==> src/rtl/video_mode_ctrl.sv <==
// Mode-change sequencer for video_timing: accepts a timing config, waits for a frame
// boundary, blanks, strobes the new config into the generator and settles before release.
module video_mode_ctrl #(
  parameter int unsigned HW            = 12,
  parameter int unsigned VW            = 11,
  parameter int unsigned DEF_H_ACTIVE  = 640,
  parameter int unsigned DEF_H_TOTAL   = 800,
  parameter int unsigned DEF_V_ACTIVE  = 480,
  parameter int unsigned DEF_V_TOTAL   = 525,
  parameter int unsigned VS_POL        = 0,
  parameter int unsigned BLANK_FRAMES  = 1,
  parameter int unsigned SETTLE_FRAMES = 2,
  parameter int unsigned TIMEOUT_CYC   = 2000000
) (
  input  logic          clk,
  input  logic          rst,
  input  logic          vsync,
  input  logic          req_valid,
  output logic          req_ready,
  input  logic [HW-1:0] req_h_active,
  input  logic [HW-1:0] req_h_total,
  input  logic [VW-1:0] req_v_active,
  input  logic [VW-1:0] req_v_total,
  output logic          req_err,
  output logic          done,
  output logic          busy,
  output logic          blank,
  output logic [HW-1:0] cfg_h_active,
  output logic [HW-1:0] cfg_h_total,
  output logic [VW-1:0] cfg_v_active,
  output logic [VW-1:0] cfg_v_total,
  output logic          cfg_load
);

  localparam logic        VS_LVL = (VS_POL != 0);
  localparam int unsigned FMAX   = (BLANK_FRAMES > SETTLE_FRAMES) ? BLANK_FRAMES : SETTLE_FRAMES;
  localparam int unsigned FW     = $clog2(FMAX + 2);
  localparam int unsigned TW     = (TIMEOUT_CYC > 2) ? $clog2(TIMEOUT_CYC) : 1;
  localparam logic [FW-1:0] BLANK_N  = FW'(BLANK_FRAMES);
  localparam logic [FW-1:0] SETTLE_N = FW'(SETTLE_FRAMES);
  localparam logic [TW-1:0] TO_LAST  = TW'(TIMEOUT_CYC - 1);

  typedef enum logic [2:0] {S_IDLE, S_WAIT, S_BLANK, S_LOAD, S_SETTLE} state_t;

  state_t        state_q;
  logic          vs_q;
  logic [TW-1:0] tcnt_q, tcnt_d;
  logic [FW-1:0] fcnt_q, fcnt_d;
  logic [HW-1:0] pha_q, pht_q, cha_q, cht_q;
  logic [VW-1:0] pva_q, pvt_q, cva_q, cvt_q;
  logic          busy_q, blank_q, load_q, done_q, err_q;
  logic          frame_edge, req_ok, do_load, do_release;

  always_comb begin
    // A missing vsync must not stall a change forever, so the timeout stands in for an edge.
    frame_edge = ((vsync == VS_LVL) && (vs_q != VS_LVL)) || (tcnt_q == TO_LAST);
    fcnt_d     = fcnt_q + 1'b1;
    tcnt_d     = ((state_q == S_IDLE) || frame_edge) ? '0 : tcnt_q + 1'b1;
    req_ok     = (req_h_active != '0) && (req_h_total != '0) &&
                 (req_v_active != '0) && (req_v_total != '0) &&
                 (req_h_active < req_h_total) && (req_v_active < req_v_total);
    do_load    = ((state_q == S_WAIT) && frame_edge && (BLANK_FRAMES == 0)) ||
                 ((state_q == S_BLANK) && frame_edge && (fcnt_d == BLANK_N));
    do_release = ((state_q == S_LOAD) && (SETTLE_FRAMES == 0)) ||
                 ((state_q == S_SETTLE) && frame_edge && (fcnt_d == SETTLE_N));
  end

  always_ff @(posedge clk) begin
    if (rst) begin
      state_q <= S_IDLE;
      vs_q    <= VS_LVL;
      tcnt_q  <= '0;
      fcnt_q  <= '0;
      pha_q   <= '0;
      pht_q   <= '0;
      pva_q   <= '0;
      pvt_q   <= '0;
      cha_q   <= HW'(DEF_H_ACTIVE);
      cht_q   <= HW'(DEF_H_TOTAL);
      cva_q   <= VW'(DEF_V_ACTIVE);
      cvt_q   <= VW'(DEF_V_TOTAL);
      busy_q  <= 1'b0;
      blank_q <= 1'b0;
      load_q  <= 1'b0;
      done_q  <= 1'b0;
      err_q   <= 1'b0;
    end else begin
      vs_q   <= vsync;
      tcnt_q <= tcnt_d;
      load_q <= do_load;
      done_q <= do_release;
      err_q  <= 1'b0;
      if (do_load) begin
        cha_q <= pha_q;
        cht_q <= pht_q;
        cva_q <= pva_q;
        cvt_q <= pvt_q;
      end
      if (do_release) begin
        blank_q <= 1'b0;
        busy_q  <= 1'b0;
      end
      unique case (state_q)
        S_IDLE: begin
          if (req_valid) begin
            if (req_ok) begin
              pha_q   <= req_h_active;
              pht_q   <= req_h_total;
              pva_q   <= req_v_active;
              pvt_q   <= req_v_total;
              busy_q  <= 1'b1;
              state_q <= S_WAIT;
            end else begin
              err_q <= 1'b1;
            end
          end
        end
        S_WAIT: begin
          if (frame_edge) begin
            blank_q <= 1'b1;
            fcnt_q  <= '0;
            state_q <= do_load ? S_LOAD : S_BLANK;
          end
        end
        S_BLANK: begin
          if (frame_edge) begin
            fcnt_q <= fcnt_d;
            if (do_load) state_q <= S_LOAD;
          end
        end
        // Edges landing in the load cycle belong to the old timing and are dropped.
        S_LOAD: begin
          fcnt_q  <= '0;
          state_q <= do_release ? S_IDLE : S_SETTLE;
        end
        S_SETTLE: begin
          if (frame_edge) begin
            fcnt_q <= fcnt_d;
            if (do_release) state_q <= S_IDLE;
          end
        end
        default: state_q <= S_IDLE;
      endcase
    end
  end

  assign req_ready    = (state_q == S_IDLE);
  assign busy         = busy_q;
  assign blank        = blank_q;
  assign cfg_load     = load_q;
  assign done         = done_q;
  assign req_err      = err_q;
  assign cfg_h_active = cha_q;
  assign cfg_h_total  = cht_q;
  assign cfg_v_active = cva_q;
  assign cfg_v_total  = cvt_q;

endmodule

==> config.mk <==
export PLATFORM = ihp-sg13g2
export DESIGN_NAME = video_mode_ctrl
export DESIGN_NICKNAME = d
export VERILOG_FILES = /design/src/rtl/video_mode_ctrl.sv
export SDC_FILE = /design/constraint.sdc
export NUM_CORES = 1
export LEC_CHECK = 0
export BUFFER_PORTS_ARGS = -buffer_cell sg13g2_buf_2
export CAP_MARGIN = 20
export CORE_MARGIN = 20
export CORE_UTILIZATION = 52
export CTS_CLUSTER_DIAMETER = 40
export CTS_CLUSTER_SIZE = 8
export DETAILED_ROUTE_END_ITERATION = 12
export PLACE_DENSITY = 0.82
export SYNTH_ARGS = -nofsm -noshare
export SYNTH_HDL_FRONTEND = slang
export SYNTH_SLANG_ARGS = --single-unit
export TNS_END_PERCENT = 20
==> constraint.sdc <==
create_clock -name clk -period 1.4 [get_ports clk]
set_clock_uncertainty 0.05 [all_clocks]
set_input_delay 0 -clock clk [delete_from_list [all_inputs] [get_ports clk]]
set_output_delay 0 -clock clk [all_outputs]
set_load 0.02 [all_outputs]
# --- Word-level counts from Yosys, hierarchy flattened ---
# Cells that the tools add are included.
word_totals:
  regBits: 124
  in_bits: 50
op_classes:
  n_bitwise: 3
  addsub: 2
  n_lt_le_gt_ge: 2
  n_reduce_logical: 24
  eq_ne: 15
  n_mux: 21
ops:
  columns: ["operator", "count"]
  rows:
  - ["$mux 3", 8]
  - ["$reduce_bool 12->1", 2]
  - ["$reduce_bool 11->1", 2]
  - ["$add 21x1->21 const B", 1]
  - ["$eq 21x21->1 const B", 1]
  - ["$pmux 3 s5", 1]
  - ["$lt 12x12->1", 1]
  - ["$ne 2x2->1 const B", 6]
  - ["$lt 11x11->1", 1]
  - ["$logic_and 1x1->1", 10]
  - ["$mux 1", 9]
  - ["$reduce_and 7->1", 1]
  - ["$eq 3x2->1 const B", 2]
  - ["$pmux 2 s3", 1]
  - ["$reduce_and 3->1", 2]
  - ["$mux 2", 2]
  - ["$ne 2x1->1 const B", 2]
  - ["$reduce_or 2->1", 2]
  - ["$eq 3x1->1 const B", 1]
  - ["$eq 3x3->1 const B", 1]
  - ["$logic_not 3->1", 1]
  - ["$not 1->1", 3]
  - ["$reduce_bool 3->1", 1]
  - ["$reduce_or 3->1", 1]
  - ["other kinds (4)", 5]

# --- Logic depth before layout (Yosys ltp) ---
# Gate-level depths: netlist of the first run.
logic_depth:
  word_depth: 9
  mapped_depth: 11

# --- Worst setup path after synthesis of the first run ---
# No wires, ideal clock.
synth_path:
  kind: "register to register"
  startpoint: "register tcnt_q[1]"
  endpoint: "register cva_q[6], in the netlist cfg_v_active[6]"
  arrival_time_ns: 1.316
  setup_ns: 0.131
  setup_slack_ns: -0.097
  stages_incl_launch_ff: 12
  path_cell_list: "dfrbpq_1 > and4_1 > buf_2 > nand3_1 > buf_4 > or4_1 > buf_4 > a21o_1 > buf_8 > buf_16 > nand2_2 > nand3_1"
synth_via:
  elab_chain_cells: 4
synth_lines:
  columns: ["item", "line_no", "text"]
  rows:
  - ["start, declared", "47", "logic [TW-1:0] tcnt_q, tcnt_d;"]
  - ["start signal, assigned", "89", "tcnt_q <= tcnt_d;"]
  - ["$eq 21x21->1", "56", "frame_edge = ((vsync == VS_LVL) && (vs_q != VS_LVL)) || (tcnt_q == TO_LAST);"]
  - ["$logic_or 1x1->1", "56", null]
  - ["$logic_and 1x1->1 (2 in series)", "63", "((state_q == S_BLANK) && frame_edge && (fcnt_d == BLANK_N));"]
  - ["end signal, assigned", "80", "cva_q <= VW'(DEF_V_ACTIVE);"]
  - ["end signal, assigned", "96", "cva_q <= pva_q;"]
  - ["end, declared", "50", "logic [VW-1:0] pva_q, pvt_q, cva_q, cvt_q;"]
# Every way passes these cells.
# A chain may end at the register's enable or synchronous reset.

# --- Worst setup path after layout of the first run ---
layout_path:
  startpoint: "register tcnt_q[1]"
  endpoint: "register tcnt_q[20]"
layout_via:
  elab_chain_cells: 4
  word_cells_on_any_way: 5
  classes_between: "1 x add/sub; 1 x eq/ne; 3 x reduce/logical"
layout_lines:
  columns: ["item"]
  rows:
  - ["branches (longest 4 deep; another with $add 21x1->21)"]
# Parallel ways; which one is timed is not known.

==> results.txt, run 1 <==
----------------------------------------------------
[Global route]
  Metal2 usage in global routing ... between 20% and 30%
  Grt Metal3 use ... 14.8%
  Final global-route overflow total ... 0
  Metal4 Usage GRT ... roughly 1.1%
  Total GRT Usage ... approximately a tenth
  Number of antenna violations at the first check in global routing ... 0
  Most crowded layer after global routing ... Metal2
  Number of global-route vias before repair ... about 6300
  First-pass GRT wire length ... 43700 um
  Largest net degree at the start of global routing ... 17

[Synth]
  Number of register bits inferred by synthesis ... between 100 and 150
  Yosys top cell by area ... dfrbpq_1
  Most common flop cell mapped by yosys ... dfrbpq_1
  XOR/XNOR Fraction of Synth Area ... under 10%
  Synth warnings ... 1
  Post-Synthesis Cells ... about 700
  Library cell with the highest instance count after synthesis ... dfrbpq_1
  Multiplexer share of the synthesized area ... under 10%
  Synthesized cell area ... approximately 0.012 sq mm
  Top cells by instance count after synthesis ... dfrbpq_1 (124), nor2b_1 (98), nand2_1 (95)
  Share of the synthesized area in the top cell type ... between 50% and 60%
  Simple-gate portion of the synthesized area ... between 20% and 30%
  Cells taking the most area after synthesis ... dfrbpq_1 (51%), nor2b_1 (7.5%), mux2_1 (7.0%)
  Share of the synthesized area in compound gates (AO/OA/AOI/OAI) ... 6.01%
  Dominant combinational cell family by area after synthesis ... simple AND/OR/NAND/NOR gates
  Syn_area_per_cell ... between 15 and 20 sq um
  Share of the yosys chip area belonging to registers ... roughly half
  Distinct cells, synth ... 34

[Final layout]
  Area overhead of the layout relative to synthesis ... 45.4%
  Diodes inserted ... 0
  Non-Filler Cell Area, Final ... around 0.017 sq mm
  Number of nets at the end of the flow ... about 1100
  Layout filler cell count ... 778
  Share of final-layout standard cells stronger than drive strength 1 ... between 20 and 30%

[Placement]
  I/O Buffers ... ~100
  Weighted congestion at the end of routability-driven global placement ... 0.558
  Post-placement cell area ... ~0.014 sq mm
  Hpwl dp ... 18300 um

[CTS]
  Clock tree from TritonCTS ... done
  Root buffer selected by CTS ... buf_8
  Clock latency of the later-clocked register in the worst-skew pair ... 0.37 ns
  Clock-pin slew on the worst setup and hold paths ... ~0.020 ns
  Number of buffers inserted during clock tree synthesis ... ~50
  Total number of clock tree sinks ... about 120
  Maximum clock path buffer count ... 3
  H-tree depth ... 5

[Routing]
  Average via count per standard cell ... 5.87
  DR WL Metal4 ... ~3100 um
  WL final ... 31500 um
  Metal2 Wirelength ... 16400 um
  Via count ... ~6500
  Number of DRC markers after the initial detailed-route iteration ... approximately 490
  Routed wire per std cell ... between 20 and 30 um
  Antenna violation net count after detailed routing ... 0
  TritonRoute pass-1 iters ... 4
  Metal3 routed WL ... 12000 um
  DRC violation count after routing ... 0

[Floorplanning]
  DIE AREA ... 0.0365 sq mm
  Tap cell count ... 0
  Starting utilization of the core area ... between 50% and 60%
  # rows ... 39
  Number of top-level design ports ... roughly 100
  Horiz. Die Dim ... 191 um
  Die Y ... roughly 190 um
  Core Region ... around 0.022 sq mm

[Power]
  PwrDens ... approximately 610 mW/mm^2
  Standby leakage power ... about 490 nW
  Peak supply drop ... slightly above 9 mV

[Setup path]
  Category of the worst setup path capture point ... flop
  Required time reported for the critical path endpoint ... between 1.5 and 2 ns
  Slowest cell on crit path ... nor4_2
  Category of cells accounting for the largest share of critical-path delay ... simple AND/OR/NAND/NOR gates
  Crit path depth ... 8
  Slack of the worst reg-to-reg path ... -0.10 ns
  Buffers & Inverters on Critical Path ... 2
  Series of cell instances along the critical path ... and4_1 -> nand3_1 -> buf_2 -> nor4_2 -> buf_1 -> nand4_1 -> xor2_1 -> nor2_1
  Worst stage delay on the critical path ... roughly 0.24 ns
  Launch instance of the worst register-to-register path ... tcnt_q[1]$_SDFF_PP0_
  Critical path arrival ... about 1.7 ns
  Worst r2r path cells ... 8
  FF-to-FF End ... tcnt_q[20]$_SDFF_PP0_
  Critical path type ... reg2reg
  Max FO, Critical Path ... 4
  Crit start category ... flop

[Timing]
  Number of hold violations in the final report ... 0
  Transition time at the pin with the least slew margin ... 0.260 ns
  Worst Hold Margin ... about 0.16 ns
  Setup repair after global routing missed its margin ... yes
  Highest achievable clock rate ... roughly 660 MHz
  Setup WS post-layout ... -0.104 ns
  # setup viols final ... 113
  Total count of max-transition violations in the final report ... 0
  Time the worst path needs with I/O delays and setup ... roughly 1.5 ns
  Max-fanout violation count ... 1
  Slew margin rel. ... 89.6%
  Share of the clock period used by the worst path after layout ... 107%

[Hold path]
  Hold path start ... rst
  Path type of the worst min-delay path ... in2reg
  Terminating pin of the worst hold path ... blank$_SDFF_PP0_
  Worst hold stages ... 3

[Status]
  Outcome ... finished with violations
  Failing checks ... fanout limit, setup timing

[Flow run]
  Number of violations of the max-capacitance limit ... 0

----------------------------------------------------
where the power goes:
part / internal [W] / switching [W]
combinational: 0.000386 / 0.000361
clock: 0.00341 / 0.00144
sequential: 0.00487 / 0.0000384
cells by family after synthesis:
| family | count (synthesis) |
|---|---|
| compound gates | 73 |
| xor+xnor | 29 |
| buf+inv | 61 |
| flops | 124 |
| mux | 46 |
| other cells | 1 |
| simple gates | 352 |
state kept, by name, summed over array words and instances (netlist names):
| register | cells |
|---|---|
| blank | 1 |
| busy | 1 |
| cfg_h_active | 12 |
| cfg_h_total | 12 |
| cfg_load | 1 |
| cfg_v_active | 11 |
| cfg_v_total | 11 |
| done | 1 |
| fcnt_q | 2 |
| pha_q | 12 |
| pht_q | 12 |
| pva_q | 11 |
| pvt_q | 11 |
| req_err | 1 |
| state_q | 3 |
| tcnt_q | 21 |
| vs_q | 1 |
layer usage:
layer / share of wire [%] / vias to the layer above
Metal3: 38 / 400
Metal4: 9.7 / 4
Metal5: 0.022 / -
Metal1: - / 3102
Metal2: 52 / 2961
cell type report:
cell class | instances | area, sq um | share of cell area (%)
Clock buffer | 51 | 1520 | 8.80
Clock inverter | 4 | 21.8 | 0.126
Multi-Input combinational cell | 500 | 5340 | 30.9
Timing Repair Buffer | 280 | 3300 | 19.1
Inverter | 18 | 98.0 | 0.568
Sequential cell | 124 | 6080 | 35.3
Tie cell | 124 | 900 | 5.21
cell usage in the layout, fill, tap and decap left out, types with 9 or more instances in the layout:
| cell type | count |
|---|---|
| nor3_1 | 12 |
| buf_8 | 51 |
| tiehi | 124 |
| buf_2 | 118 |
| xnor2_1 | 15 |
| a21oi_2 | 21 |
| buf_16 | 23 |
| nor2_1 | 42 |
| buf_1 | 84 |
| nor4_1 | 9 |
| dfrbpq_1 | 119 |
| nand2_1 | 67 |
| nand2b_1 | 14 |
| dlygate4sd3_1 | 50 |
| nor2b_1 | 98 |
| xor2_1 | 14 |
| nand2_2 | 41 |
| inv_1 | 22 |
| o21ai_1 | 18 |
| a21oi_1 | 23 |
| mux2_1 | 46 |
| nand4_1 | 9 |
| nand3_1 | 24 |
how the worst max path moves through the flow:
stage | slack, ns | from | to
after floorplan | -0.04 | tcnt_q[1]$_SDFF_PP0_ | cfg_v_active[6]$_SDFFE_PP1P_
after global placement | -0.04 | req_v_active[8] | pht_q[9]$_SDFFE_PP0P_
after detailed placement | -0.07 | req_v_active[8] | pha_q[5]$_SDFFE_PP0P_
after CTS | -0.02 | tcnt_q[1]$_SDFF_PP0_ | cfg_h_active[6]$_SDFFE_PP0P_
after global routing | -0.18 | tcnt_q[1]$_SDFF_PP0_ | tcnt_q[17]$_SDFF_PP0_
final | -0.10 | tcnt_q[1]$_SDFF_PP0_ | tcnt_q[20]$_SDFF_PP0_
stage by stage:
stage	setup slack (ns)	setup TNS, ns	utilization (%)	total power, W	std cells
after detailed placement	-0.0715	-3.13	63.5	0.00549	972
final	-0.104	-4.71	77.7	0.0105	1101
after CTS	-0.0162	-0.0833	75.5	0.0103	1088
after global routing	-0.176	-12.94	77.7	0.0107	1101
after floorplan	-0.0414	-1.76	-	0.00531	809
after global placement	-0.0403	-0.948	63.5	0.00548	972
worst reg2reg max path: stages (launching register included):
cell and delay (ns):
dfrbpq_2 0.18, and4_1 0.17, nand3_1 0.13, buf_2 0.13, nor4_2 0.24, buf_1 0.13
nand4_1 0.15, xor2_1 0.13, nor2_1 0.07
repair_timing:
item                       in CTS  in global routing
setup buffers                  11                 17
gates resized for setup        28                 74
pin swaps                      10                 29
hold endpoints to repair       64                  0
setup endpoints to repair      88                119
hold buffers                   50                  0
Power figures use the tool's default switching activity.
==> inputs of run 2 (changes only) <==
--- a/config.mk
+++ b/config.mk
@@ -8,11 +8,11 @@
 export BUFFER_PORTS_ARGS = -buffer_cell sg13g2_buf_2
 export CAP_MARGIN = 20
 export CORE_MARGIN = 20
-export CORE_UTILIZATION = 52
+export CORE_UTILIZATION = 58
 export CTS_CLUSTER_DIAMETER = 40
 export CTS_CLUSTER_SIZE = 8
 export DETAILED_ROUTE_END_ITERATION = 12
-export PLACE_DENSITY = 0.82
+export PLACE_DENSITY = 0.87
 export SYNTH_ARGS = -nofsm -noshare
 export SYNTH_HDL_FRONTEND = slang
 export SYNTH_SLANG_ARGS = --single-unit
==> constraint.sdc (replaced) <==
create_clock -name clk -period 1.7 [get_ports clk]
set_clock_uncertainty 0.05 [all_clocks]
set_input_delay 0 -clock clk [delete_from_list [all_inputs] [get_ports clk]]
set_output_delay 0 -clock clk [all_outputs]
set_load 0.02 [all_outputs]
==> results.txt, run 2 (synthesis results as in run 1) <==
----------------------------------------------------
[Final layout]
  Layout filler cell count ... approximately 700
  Max reg flops ... 21
  Diodes inserted ... 0
  Non-Filler Cell Area, Final ... roughly 0.016 sq mm
  Most frequent cells in the layout ... dfrbpq_1 (124), tiehi (124), buf_2 (116)
  Number of nets at the end of the flow ... 1079
  Top register by number of flip-flops ... tcnt_q
  Share of final-layout standard cells stronger than drive strength 1 ... a little under a fifth
  Utilization after layout ... around 80%
  Area overhead of the layout relative to synthesis ... 34.6%

[Timing]
  Setup repair after global routing missed its margin ... yes
  Slew margin rel. ... a little under nine tenths
  # setup viols final ... 0
  Worst Hold Margin ... 0.244 ns
  Number of hold violations in the final report ... 0
  Transition time at the pin with the least slew margin ... ~0.37 ns
  Highest achievable clock rate ... between 600 and 700 MHz
  Share of the clock period used by the worst path after layout ... a little over nine tenths
  Final total negative setup slack ... 0 ns
  Total count of max-transition violations in the final report ... 0
  Time the worst path needs with I/O delays and setup ... 1.64 ns
  Max-fanout violation count ... 1

[Flow run]
  Number of violations of the max-capacitance limit ... 0

[Routing]
  Antenna violation net count after detailed routing ... 0
  Metal3 routed WL ... ~11000 um
  Average via count per standard cell ... between 5 and 6
  WL final ... approximately 28000 um
  Number of DRC markers after the initial detailed-route iteration ... 440
  TritonRoute pass-1 iters ... 4
  Routed wire per std cell ... ~28 um
  DRC violation count after routing ... 0
  DR WL Metal4 ... approximately 2400 um
  Via count ... roughly 6100
  Metal2 Wirelength ... ~15000 um

[Setup path]
  Max FO, Critical Path ... 5
  Category of cells accounting for the largest share of critical-path delay ... simple AND/OR/NAND/NOR gates
  FF-to-FF End ... state_q[2]$_SDFFE_PP0P_
  Critical path's most frequent cell ... o21ai_1
  Series of cell instances along the critical path ... nor4_1 -> nand4_1 -> buf_1 -> nor4_2 -> o21ai_1 -> o21ai_1 -> a21oi_1
  Worst r2r path cells ... 7
  Slack of the worst reg-to-reg path ... between 0.06 and 0.07 ns
  Category of the worst setup path capture point ... flop
  Crit start category ... flop
  Slowest cell on crit path ... nor4_2
  Critical path type ... reg2reg
  Launch instance of the worst register-to-register path ... tcnt_q[8]$_SDFF_PP0_
  Required time reported for the critical path endpoint ... 1.89 ns
  Buffers & Inverters on Critical Path ... 1
  Critical path arrival ... around 1.8 ns
  Worst stage delay on the critical path ... ~0.30 ns

[Status]
  Failing checks ... fanout limit
  Outcome ... finished with violations

[Global route]
  Final global-route overflow total ... 0
  Largest net degree at the start of global routing ... 17
  Total GRT Usage ... 11.5%
  Number of global-route vias before repair ... 6087
  First-pass GRT wire length ... 43600 um
  Number of antenna violations at the first check in global routing ... 0

[Floorplanning]
  Tap cell count ... 0
  Horiz. Die Dim ... ~180 um
  # rows ... 37
  Core Region ... about 0.020 sq mm
  DIE AREA ... roughly 0.034 sq mm
  Die Y ... 183 um
  Number of top-level design ports ... slightly above 100
  Starting utilization of the core area ... between 50% and 60%

[CTS]
  Number of buffers inserted during clock tree synthesis ... between 40 and 50
  Maximum clock path buffer count ... 3
  Clock tree from TritonCTS ... done
  Root buffer selected by CTS ... buf_8
  H-tree depth ... 5
  Clock-pin slew on the worst setup and hold paths ... roughly 0.030 ns
  Total number of clock tree sinks ... ~120
  Clock latency of the later-clocked register in the worst-skew pair ... 0.37 ns

[Placement]
  I/O Buffers ... just over 100
  Post-placement cell area ... 0.0136 sq mm
  Weighted congestion at the end of routability-driven global placement ... approximately 0.52
  Hpwl dp ... 17500 um

[Hold path]
  Hold path start ... pht_q[7]$_SDFFE_PP0P_
  Worst hold stages ... 2
  Terminating pin of the worst hold path ... cfg_h_total[7]$_SDFFE_PP0P_
  Path type of the worst min-delay path ... reg2reg

[Power]
  PwrDens ... between 500 and 600 mW/mm^2
  Standby leakage power ... between 300 and 400 nW
  Peak supply drop ... 6.44 mV

----------------------------------------------------
## run 2: changes by cell type in the layout (fill, tap and decap cells not counted), moves of 14 or more
cell	previous run	this run
a21oi_2	21	1
buf_1	84	37
a21oi_1	23	43
nand2_2	41	13
buf_8	51	37
nand2_1	67	95
## run 2: worst register-to-register path: stages (launching register included)
cell      delay [ns]
dfrbpq_1        0.20
nor4_1          0.19
nand4_1         0.17
buf_1           0.11
nor4_2          0.30
o21ai_1         0.21
o21ai_1         0.18
a21oi_1         0.10
## run 2: repair_timing
| action | CTS | global route |
|---|---|---|
| gates resized for setup | 0 | 2 |
| hold buffers | 51 | 0 |
| setup buffers | 0 | 1 |
| endpoints found under the setup margin | 0 | 19 |
| hold endpoints to repair | 63 | 0 |
## run 2: area by class of cell
| class | count | area [sq um] | share of cell area, % |
|---|---|---|---|
| sequential | 124 | 6070 | 38.0 |
| multi-input combinational | 500 | 5070 | 31.8 |
| timing repair buffer | 212 | 2310 | 14.4 |
| clock buffer | 49 | 1500 | 9.41 |
| tie | 124 | 900 | 5.63 |
| inverter | 18 | 98.0 | 0.613 |
| clock inverter | 4 | 21.8 | 0.136 |
## run 2: report_power, final
group,internal (W),switching (W)
sequential,0.00401,0.0000305
combinational,0.000273,0.000269
clock,0.00279,0.00120
total,0.00707,0.00150
## run 2: stage by stage
step / instances / setup WS (ns) / power [W]
2_1_floorplan: 809 / 0.203 / 0.00437
3_3_place_gp: 926 / 0.164 / 0.00449
3_5_place_dp: 926 / 0.116 / 0.00449
4_1_cts: 1030 / 0.0867 / 0.00849
5_1_grt: 1031 / -0.00343 / 0.00878
6_report: 1031 / 0.0623 / 0.00858
## run 2: worst max path at each step
| stage | startpoint | end | slack [ns] | cells after the start |
|---|---|---|---|---|
| 2_1_floorplan | tcnt_q[1]$_SDFF_PP0_ | cfg_v_active[6]$_SDFFE_PP1P_ | 0.20 | 11 |
| 3_3_place_gp | req_h_total[10] | pvt_q[5]$_SDFFE_PP0P_ | 0.16 | 9 |
| 3_5_place_dp | tcnt_q[8]$_SDFF_PP0_ | cfg_h_active[6]$_SDFFE_PP0P_ | 0.12 | 8 |
| 4_1_cts | state_q[0]$_SDFFE_PP0P_ | pva_q[0]$_SDFFE_PP0P_ | 0.09 | 8 |
| 5_1_grt | tcnt_q[1]$_SDFF_PP0_ | state_q[2]$_SDFFE_PP0P_ | -0.003 | 7 |
| 6_report | tcnt_q[8]$_SDFF_PP0_ | state_q[2]$_SDFFE_PP0P_ | 0.06 | 7 |
## run 2: routing by layer
layer,GRT usage (%),vias to the layer above,share of wire (%)
Metal4,1.80,18,8.5
Metal1,-,2944,-
Metal5,0,-,0.25
Metal2,30.4,2826,52
Metal3,15.8,315,39
